## config.mk

```make
export PLATFORM = ihp-sg13g2
export DESIGN_NAME = sponge_padder
export DESIGN_NICKNAME = d
export VERILOG_FILES = /design/src/rtl/keccak_pkg.sv /design/src/rtl/pad_word_gen.sv /design/src/rtl/sponge_padder.sv
export SDC_FILE = /design/constraint.sdc
export NUM_CORES = 2
export LEC_CHECK = 0
export ABC_AREA = 0
export BUFFER_PORTS_ARGS = -buffer_cell sg13g2_buf_2
export CAP_MARGIN = 30
export CORE_MARGIN = 25
export CORE_UTILIZATION = 41
export CTS_CLUSTER_DIAMETER = 150
export DETAILED_ROUTE_END_ITERATION = 12
export GPL_TIMING_DRIVEN = 0
export PLACE_DENSITY_LB_ADDON = 0.15
export SETUP_SLACK_MARGIN = 0.3
export SYNTH_ARGS = -nofsm -noshare
export SYNTH_HDL_FRONTEND = slang
export SYNTH_SLANG_ARGS = --single-unit
```

## constraint.sdc

```tcl
create_clock -name clk -period 58.4 [get_ports clk]
set_input_delay 0 -clock clk [delete_from_list [all_inputs] [get_ports clk]]
set_output_delay 0 -clock clk [all_outputs]
set_load 0.1 [all_outputs]
```

## src/rtl/keccak_pkg.sv

```systemverilog
// rtl/keccak_pkg.sv - shared Keccak/SHA3/SHAKE constants, mode encoding and padder state type
package keccak_pkg;

  // Domain-separation suffix bytes
  localparam logic [7:0] KECCAK_SFX = 8'h01;
  localparam logic [7:0] SHA3_SFX   = 8'h06;
  localparam logic [7:0] SHAKE_SFX  = 8'h1F;

  // Per-message suffix selection
  typedef enum logic [1:0] {
    MODE_KECCAK = 2'd0,
    MODE_SHA3   = 2'd1,
    MODE_SHAKE  = 2'd2,
    MODE_RSVD   = 2'd3
  } mode_t;

  // Rates in 32-bit words for the Kyber hash instances
  localparam int SHA3_256_RATE = 34;
  localparam int SHA3_512_RATE = 18;
  localparam int SHAKE128_RATE = 42;
  localparam int SHAKE256_RATE = 34;

  typedef enum logic [1:0] {
    ST_ABSORB = 2'd0,
    ST_PAD    = 2'd1,
    ST_FULL   = 2'd2,
    ST_DONE   = 2'd3
  } pad_state_t;

  // Reserved mode falls back to the SHA3 suffix
  function automatic logic [7:0] mode_suffix(input logic [1:0] mode);
    logic [7:0] sfx;
    case (mode)
      MODE_KECCAK: sfx = KECCAK_SFX;
      MODE_SHAKE:  sfx = SHAKE_SFX;
      default:     sfx = SHA3_SFX;
    endcase
    return sfx;
  endfunction

endpackage

```

## src/rtl/pad_word_gen.sv

```systemverilog
// rtl/pad_word_gen.sv - builds one 32-bit word: passthrough, or message bytes + suffix + zero fill
module pad_word_gen (
  input  logic [31:0] in,
  input  logic [1:0]  byte_num,
  input  logic [7:0]  suffix,
  input  logic        last_flag,
  output logic [31:0] word
);

  // Keep the leading byte_num bytes, place the suffix right after them, zero the rest
  always_comb begin
    word = in;
    if (last_flag) begin
      case (byte_num)
        2'd0:    word = {suffix, 24'h000000};
        2'd1:    word = {in[31:24], suffix, 16'h0000};
        2'd2:    word = {in[31:16], suffix, 8'h00};
        default: word = {in[31:8], suffix};
      endcase
    end
  end

endmodule

```

## src/rtl/sponge_padder.sv

```systemverilog
// rtl/sponge_padder.sv - parametrised Keccak sponge padder producing rate-sized blocks
module sponge_padder
  import keccak_pkg::*;
#(
  parameter int RATE_WORDS = 34
) (
  input  logic                      clk,
  input  logic                      reset,
  input  logic                      clear,
  input  logic [1:0]                mode,
  input  logic [31:0]               in,
  input  logic                      in_ready,
  input  logic                      is_last,
  input  logic [1:0]                byte_num,
  output logic                      buffer_full,
  output logic [32*RATE_WORDS-1:0]  out,
  output logic                      out_ready,
  input  logic                      f_ack,
  output logic                      msg_done
);

  localparam int         W        = 32 * RATE_WORDS;
  localparam logic [5:0] LAST_CNT = 6'(RATE_WORDS - 1);

  pad_state_t  state;
  logic [5:0]  cnt;
  logic [7:0]  msg_sfx;
  logic        msg_started;
  logic        sfx_in_block;

  logic [7:0]  cur_sfx;
  logic [31:0] gen_in;
  logic [1:0]  gen_bn;
  logic [7:0]  gen_sfx;
  logic        gen_last;
  logic [31:0] pad_word;
  logic [31:0] next_word;
  logic        final_slot;

  // Mode only counts on the first word of a message; later words reuse the latched suffix
  assign cur_sfx = msg_started ? msg_sfx : mode_suffix(mode);

  // PAD reuses the generator with an all-zero last word so both paths share one datapath
  always_comb begin
    gen_in   = in;
    gen_bn   = byte_num;
    gen_sfx  = cur_sfx;
    gen_last = is_last;
    if (state == ST_PAD) begin
      gen_in   = 32'h0;
      gen_bn   = 2'd0;
      gen_sfx  = 8'h00;
      gen_last = 1'b1;
    end
  end

  pad_word_gen u_pad_word_gen (
    .in        (gen_in),
    .byte_num  (gen_bn),
    .suffix    (gen_sfx),
    .last_flag (gen_last),
    .word      (pad_word)
  );

  // The closing 0x80 bit goes into the last rate word once the suffix has been placed
  assign final_slot = (cnt == LAST_CNT) && ((state == ST_PAD) || is_last);
  assign next_word  = pad_word | (final_slot ? 32'h00000080 : 32'h00000000);

  // Padder FSM, shift register and registered status flags
  always_ff @(posedge clk or posedge reset) begin
    if (reset) begin
      state        <= ST_ABSORB;
      cnt          <= 6'd0;
      out          <= '0;
      msg_sfx      <= 8'h00;
      msg_started  <= 1'b0;
      sfx_in_block <= 1'b0;
      out_ready    <= 1'b0;
      buffer_full  <= 1'b0;
      msg_done     <= 1'b0;
    end else if (clear) begin
      state        <= ST_ABSORB;
      cnt          <= 6'd0;
      out          <= '0;
      msg_sfx      <= 8'h00;
      msg_started  <= 1'b0;
      sfx_in_block <= 1'b0;
      out_ready    <= 1'b0;
      buffer_full  <= 1'b0;
      msg_done     <= 1'b0;
    end else begin
      case (state)
        ST_ABSORB: begin
          if (in_ready) begin
            out <= {out[W-33:0], next_word};
            cnt <= cnt + 6'd1;
            if (!msg_started) begin
              msg_started <= 1'b1;
              msg_sfx     <= mode_suffix(mode);
            end
            if (is_last) begin
              sfx_in_block <= 1'b1;
            end
            if (cnt == LAST_CNT) begin
              state       <= ST_FULL;
              out_ready   <= 1'b1;
              buffer_full <= 1'b1;
            end else if (is_last) begin
              state <= ST_PAD;
            end
          end
        end
        ST_PAD: begin
          out <= {out[W-33:0], next_word};
          cnt <= cnt + 6'd1;
          if (cnt == LAST_CNT) begin
            state       <= ST_FULL;
            out_ready   <= 1'b1;
            buffer_full <= 1'b1;
          end
        end
        ST_FULL: begin
          if (f_ack) begin
            cnt         <= 6'd0;
            out_ready   <= 1'b0;
            buffer_full <= 1'b0;
            if (sfx_in_block) begin
              state    <= ST_DONE;
              msg_done <= 1'b1;
            end else begin
              state <= ST_ABSORB;
            end
          end
        end
        ST_DONE: begin
          msg_done <= 1'b1;
        end
        default: begin
          state <= ST_ABSORB;
        end
      endcase
    end
  end

endmodule
```

# [Word level (Yosys, flattened, before mapping)]
# Index checks and enable logic that the tools add are counted.
[classes] add_sub_neg=1 n_eq_ne=12 mux=47 n_bitwise=1 n_reduce_logical=17
[op_table] cell="1088-bit 2-to-1 mux" n=2
[op_table] cell="1088-bit one-hot mux with 2 select lines" n=1
[op_table] cell="32-bit one-hot mux with 3 select lines" n=1
[op_table] cell="32-bit 2-to-1 mux" n=2
[op_table] cell="8-bit 2-to-1 mux" n=6
[op_table] cell="32-bit by 8-bit bitwise OR with 32-bit output" n=1
[op_table] cell="1-bit 2-to-1 mux" n=18
[op_table] cell="6-bit 2-to-1 mux" n=3
[op_table] cell="6-bit one-hot mux with 3 select lines" n=1
[op_table] cell="2-bit 2-to-1 mux" n=8
[op_table] cell="3-bit inequality test (second input constant)" n=4
[op_table] cell="5-bit one-hot mux with 2 select lines" n=1
[op_table] cell="3-bit AND reduction" n=3
[op_table] cell="2-bit equality test (second input constant)" n=4
[op_table] cell="6-bit by 1-bit adder with 6-bit output (second input constant)" n=1
[op_table] cell="6-bit equality test (second input constant)" n=1
[op_table] cell="2-bit zero test" n=3
[op_table] cell="1-bit one-hot mux with 3 select lines" n=2
[op_table] cell="2-bit one-hot mux with 3 select lines" n=1
[op_table] cell="2-bit nonzero test" n=3
[op_table] cell="3-bit nonzero test" n=2
[op_table] cell="5-bit AND reduction" n=1
[op_table] cell="2-bit by 1-bit equality test with 1-bit output (second input constant)" n=2
[op_table] cell="4-bit inequality test (second input constant)" n=1
[op_table] cell="other kinds (5)" n=6
[word_totals] regBits=1109 in_bits=42 out_inout_bits=1091 word_cells=87

# [Depth between registers and ports, before layout]
[logic_depth] depth_word=10 ltp_mapped=9

# [Cells and area by module]
# A second synthesis with hierarchy kept.
[hier_totals] cells_unflattened=3775 area_unflattened_um2=79473.0
[modules_own_cells] module="sponge_padder" n_inst=1 cells_per_inst=3682 area_each_um2=78607.6 seq_area_each_um2=54328.6
[modules_own_cells] module="pad_word_gen" n_inst=1 cells_per_inst=93 area_each_um2=865.5 seq_area_each_um2=0.0

# [Worst setup path after synthesis]
# OpenSTA, ideal clock, no wires.
[synth_timing] path_type="register to register" from="register state[1]" to="register out[471]" setup_ns=0.120 arrival_ns=0.907 t_required_ns=58.280 setup_slack_ns=57.373 stages_incl_launch_ff=10 path_buffers=5 synth_period_minus_slack_ns=1.027 path_cell_list="dfrbpq_1 > buf_8 > nor2_2 > and2_1 > buf_8 > buf_16 > buf_16 > buf_16 > a22oi_1 > inv_1"
[synth_via] elab_chain_len=3
[synth_rtl] element="start, declared" line="sponge_padder.sv:25" text="pad_state_t state;"
[synth_rtl] element="start signal, assigned" line="sponge_padder.sv:72" text="state <= ST_ABSORB;"
[synth_rtl] element="start signal, assigned" line="sponge_padder.sv:82" text="state <= ST_ABSORB;"
[synth_rtl] element="start signal, assigned" line="sponge_padder.sv:105" text="state <= ST_FULL;"
[synth_rtl] element="2-bit by 1-bit equality test with 1-bit output / 2-bit zero test (equally long branches)" line="sponge_padder.sv:92" text="case (state)"
[synth_rtl] element="1088-bit one-hot mux with 2 select lines (tied with other cells)" line="sponge_padder.sv:92"
[synth_rtl] element="1088-bit 2-to-1 mux / 2-bit AND reduction (equally long branches)"
[synth_rtl] element="end signal, assigned" line="sponge_padder.sv:95" text="out <= {out[W-33:0], next_word};"
[synth_rtl] element="end signal, assigned" line="sponge_padder.sv:114" text="out <= {out[W-33:0], next_word};"
[synth_rtl] element="end, declared" line="sponge_padder.sv:16" text="output logic [32*RATE_WORDS-1:0] out,"
# Several ways; a longest one is shown, not always the timed one.
# A chain may end at the register's enable or synchronous reset.

# [Worst setup path in the final report]
[layout_timing] from="register state[1]" to="register out[28]"
[layout_via] elab_chain_len=9
[layout_rtl] element="2-bit by 1-bit equality test with 1-bit output" line="sponge_padder.sv:49, sponge_padder.sv:92"
[layout_rtl] element="2-bit 2-to-1 mux" line="sponge_padder.sv:49" text="if (state == ST_PAD) begin"
[layout_rtl] element="2-bit equality test (tied with other cells)" line="pad_word_gen.sv:14" text="case (byte_num)"
[layout_rtl] element="32-bit one-hot mux with 3 select lines" line="pad_word_gen.sv:14"
[layout_rtl] element="32-bit 2-to-1 mux" line="pad_word_gen.sv:13" text="if (last_flag) begin"
[layout_rtl] element="32-bit by 8-bit bitwise OR with 32-bit output" line="sponge_padder.sv:67" text="assign next_word = pad_word | (final_slot ? 32'h00000080 : 32'h00000000);"
[layout_rtl] element="1088-bit 2-to-1 mux" line="sponge_padder.sv:94" text="if (in_ready) begin"
[layout_rtl] element="1088-bit one-hot mux with 2 select lines" line="sponge_padder.sv:92"
[layout_rtl] element="1088-bit 2-to-1 mux" line="sponge_padder.sv:81" text="end else if (clear) begin"
# Several ways; a longest one is shown, not always the timed one. The select of a mux whose other input is x is not followed.

==> metrics.yaml <==
outcome: "complete, but fails checks"
violations: "fanout limit"
die-area_um2: 243000
dieHeight_um: 493
hold_violations: 0
yosys.area.top_type_share_pct: 67.4
finalCriticalPeriod_ns: 2.67
pwr-share-clk_pct: 39.8
synth_area_leader_cell: "dfrbpq_1"
finalClockSkew_ns: 0.0168
p_leak_nw: 6480
drt_pass1_iterations: 5
initial_core_util_pct: 41.5
grt_pass1_wl_um: 346000
cts_resized: 0
post-cts-setup-buffers: 0
ys_ff_latch: 1109
drive_above_1_share_pct: 28.7
p_comb_share_pct: 4.9
r2r_end: "out[28]"
wirelength_um: 255000
synth_area_um2: 80600
io_pins: 1133
yosysSeqAreaShare_pct: 67.4
antenna_found_initial: 1
netSwitchingFraction_pct: 15.9
crit_arrival_ns: 2.97
grt_pass1_vias: 36400
drv_slew: 0
sequentialPowerShare_pct: 55.4
io_buffer_count: 1128
htree_levels: 5
ys_types: 33
hold_class: "primary input to register"
cp.required_ns: 58.70
hold_path_end: "out[11]"
drt-initial-drc-count: 2466
cts_root_buffer: "buf_16"
drc_errors: 0
slew_headroom_pct: 71.1
taps: 0
max_freq_ghz: 0.374
cts_buffers: 188
track_usage_pct: 13.0
r2r-start: "state[1]"
netlist_top_cells_area: "dfrbpq_1 67%, a22oi_1 15%, inv_1 7.3%, buf_8 3.6%, buf_16 3.6%"
path_max_fanout: 8
drv_fanout: 1
area_delta_synth_final_pct: 29.5
p_int_mw: 1.57
post-dp-hpwl_um: 210000
grt_start_max_net_pins: 17
finalSetupViolations: 0
syn_avg_cell_area_um2: 21.6
gp_congestion: 0.617
switchingPower_uw: 297
drv_cap: 0
fp-row-count: 116
reg2regPathDepth: 13
utilization_pct: 53.8
power_density_nw_per_um2: 17.9
yosys_warnings: 1
nNetsFinal: 5607
rsz0062_at_grt: "no"
holdPathStages: 5
worst_pin_slew_ns: 0.726
crit_type: "register to register"
reg2reg_slack_ns: 55.73
vias_per_cell: 6.40
ir_drop_uv: 968
syn-num-nets: 3767
clk_latency_ns: 0.42
ant_nets: 0
overflow: 0
nFillCells: 10300
min_from: "is_last"
synth_flop_cell: "dfrbpq_1"
die_w_um: 493
clkTransAtPathRegs_ns: 0.03
cts_num_sinks: 1109
vias: 35700
syn-instance-count: 3725
cp-start-kind: "register"
timing.final.crit_share_pct: 4.58
diodes: 0
end_kind: "register"
avgRoutedWirePerCell_um: 45.7
instances_no_fill: 5575
cts.path.max_buffers: 4
placed_cells_incl_taps: 5295
final.setup.tns_ns: 0
core_um2: 194000
cts_tree: "done"
[area by class of cell]
class,count,area [um^2],area share [%]
buffer,273,6870,6.58
clock buffer,200,9050,8.67
inverter,1074,5850,5.60
multi-input combinational,1269,13600,13.0
sequential,1109,54300,52.0
timing repair buffer,1650,14700,14.1
[power groups by stage]
stage | registers [mW] | clock network (mW) | logic [mW]
CTS | 1.04 | 0.740 | 0.0913
floorplan | 1.11 | 0 | 0.0488
detailed placement | 1.04 | 0 | 0.0870
global placement | 1.13 | 0 | 0.0751
finish | 1.04 | 0.744 | 0.0912
global route | 1.03 | 0.768 | 0.0971
[state kept, by name, summed over array words and instances, names as in the netlist]
register / cells
buffer_full: 1
state: 2
cnt: 6
sfx_in_block: 1
out_ready: 1
msg_done: 1
msg_started: 1
out: 1088
msg_sfx: 8
[cell usage in the layout (no fill, tap or decap), drive strengths merged, types with 9 or more instances in the layout]
cell type	n
a21oi	19
nand2	37
o21ai	37
a22oi	1078
inv	1074
nand3	10
nor2b	9
dlygate4sd3	80
nor2	19
nand2b	9
buf	2043
dfrbpq	1109
and2	10
nor3	9
[metal layers]
layer   part of all wire, %  vias up  GRT usage (%)  wire length [um]
Metal1                    -    17200              -                 -
Metal2                   49    17600           30.0            124000
Metal3                   48      873           22.4            122000
Metal4                  3.2        9          0.381              8030
Metal5                0.028        -              0                72
[worst max-delay path by stage]
stage / startpoint / endpoint
2_1_floorplan: reset / buffer_full
3_3_place_gp: reset / out[488]
3_5_place_dp: state[1] / out[29]
4_1_cts: state[1] / out[29]
5_1_grt: state[1] / out[28]
6_report: state[1] / out[28]
[Yosys cell counts, types with 4 or more instances]
cell	instances
buf_4	53
a221oi_1	6
mux2_1	6
a21oi_1	17
nor2_1	18
a22oi_1	1078
buf_2	21
dfrbpq_1	1109
buf_8	124
inv_1	1073
buf_16	64
or2_1	4
nand2_1	37
o21ai_1	37
nor3_1	9
a21o_1	6
nand2b_1	7
and2_1	10
nand3_1	10
buf_1	11
nor2b_1	8
[timing repair]
| action | in CTS | in global routing |
|---|---|---|
| hold endpoints to repair | 48 | 0 |
| setup endpoints to repair | 0 | 0 |
| hold buffers | 80 | 0 |
[through the flow]
step	cell area, um^2	total power [mW]	hold slack (ns)	setup slack (ns)
finish	104000	1.87	0.117	55.73
global route	104000	1.90	0.0707	55.48
CTS	104000	1.87	0.00983	55.63
detailed placement	94000	1.13	0.224	56.00
global placement	90800	1.20	0.214	31.54
floorplan	80600	1.16	0.130	39.63
[critical path, cell delays in order (launching register included)]
cell and delay, ns:
dfrbpq_1 0.19, buf_8 0.08, inv_1 0.05, a21oi_1 0.09
buf_4 0.16, buf_16 0.09, buf_1 0.27, buf_16 0.16
buf_1 0.42, buf_8 0.20, buf_1 0.28, nand2_1 0.13
o21ai_1 0.05, dlygate4sd3_1 0.37
[kinds of logic after synthesis]
group / synth area share, %
compound gates: 15.4
flops: 67.4
buf+inv: 15.8
mux: 0.135
xor+xnor: 0.0541
simple gates: 1.22
No activity file was read; power rests on OpenSTA's default activity.
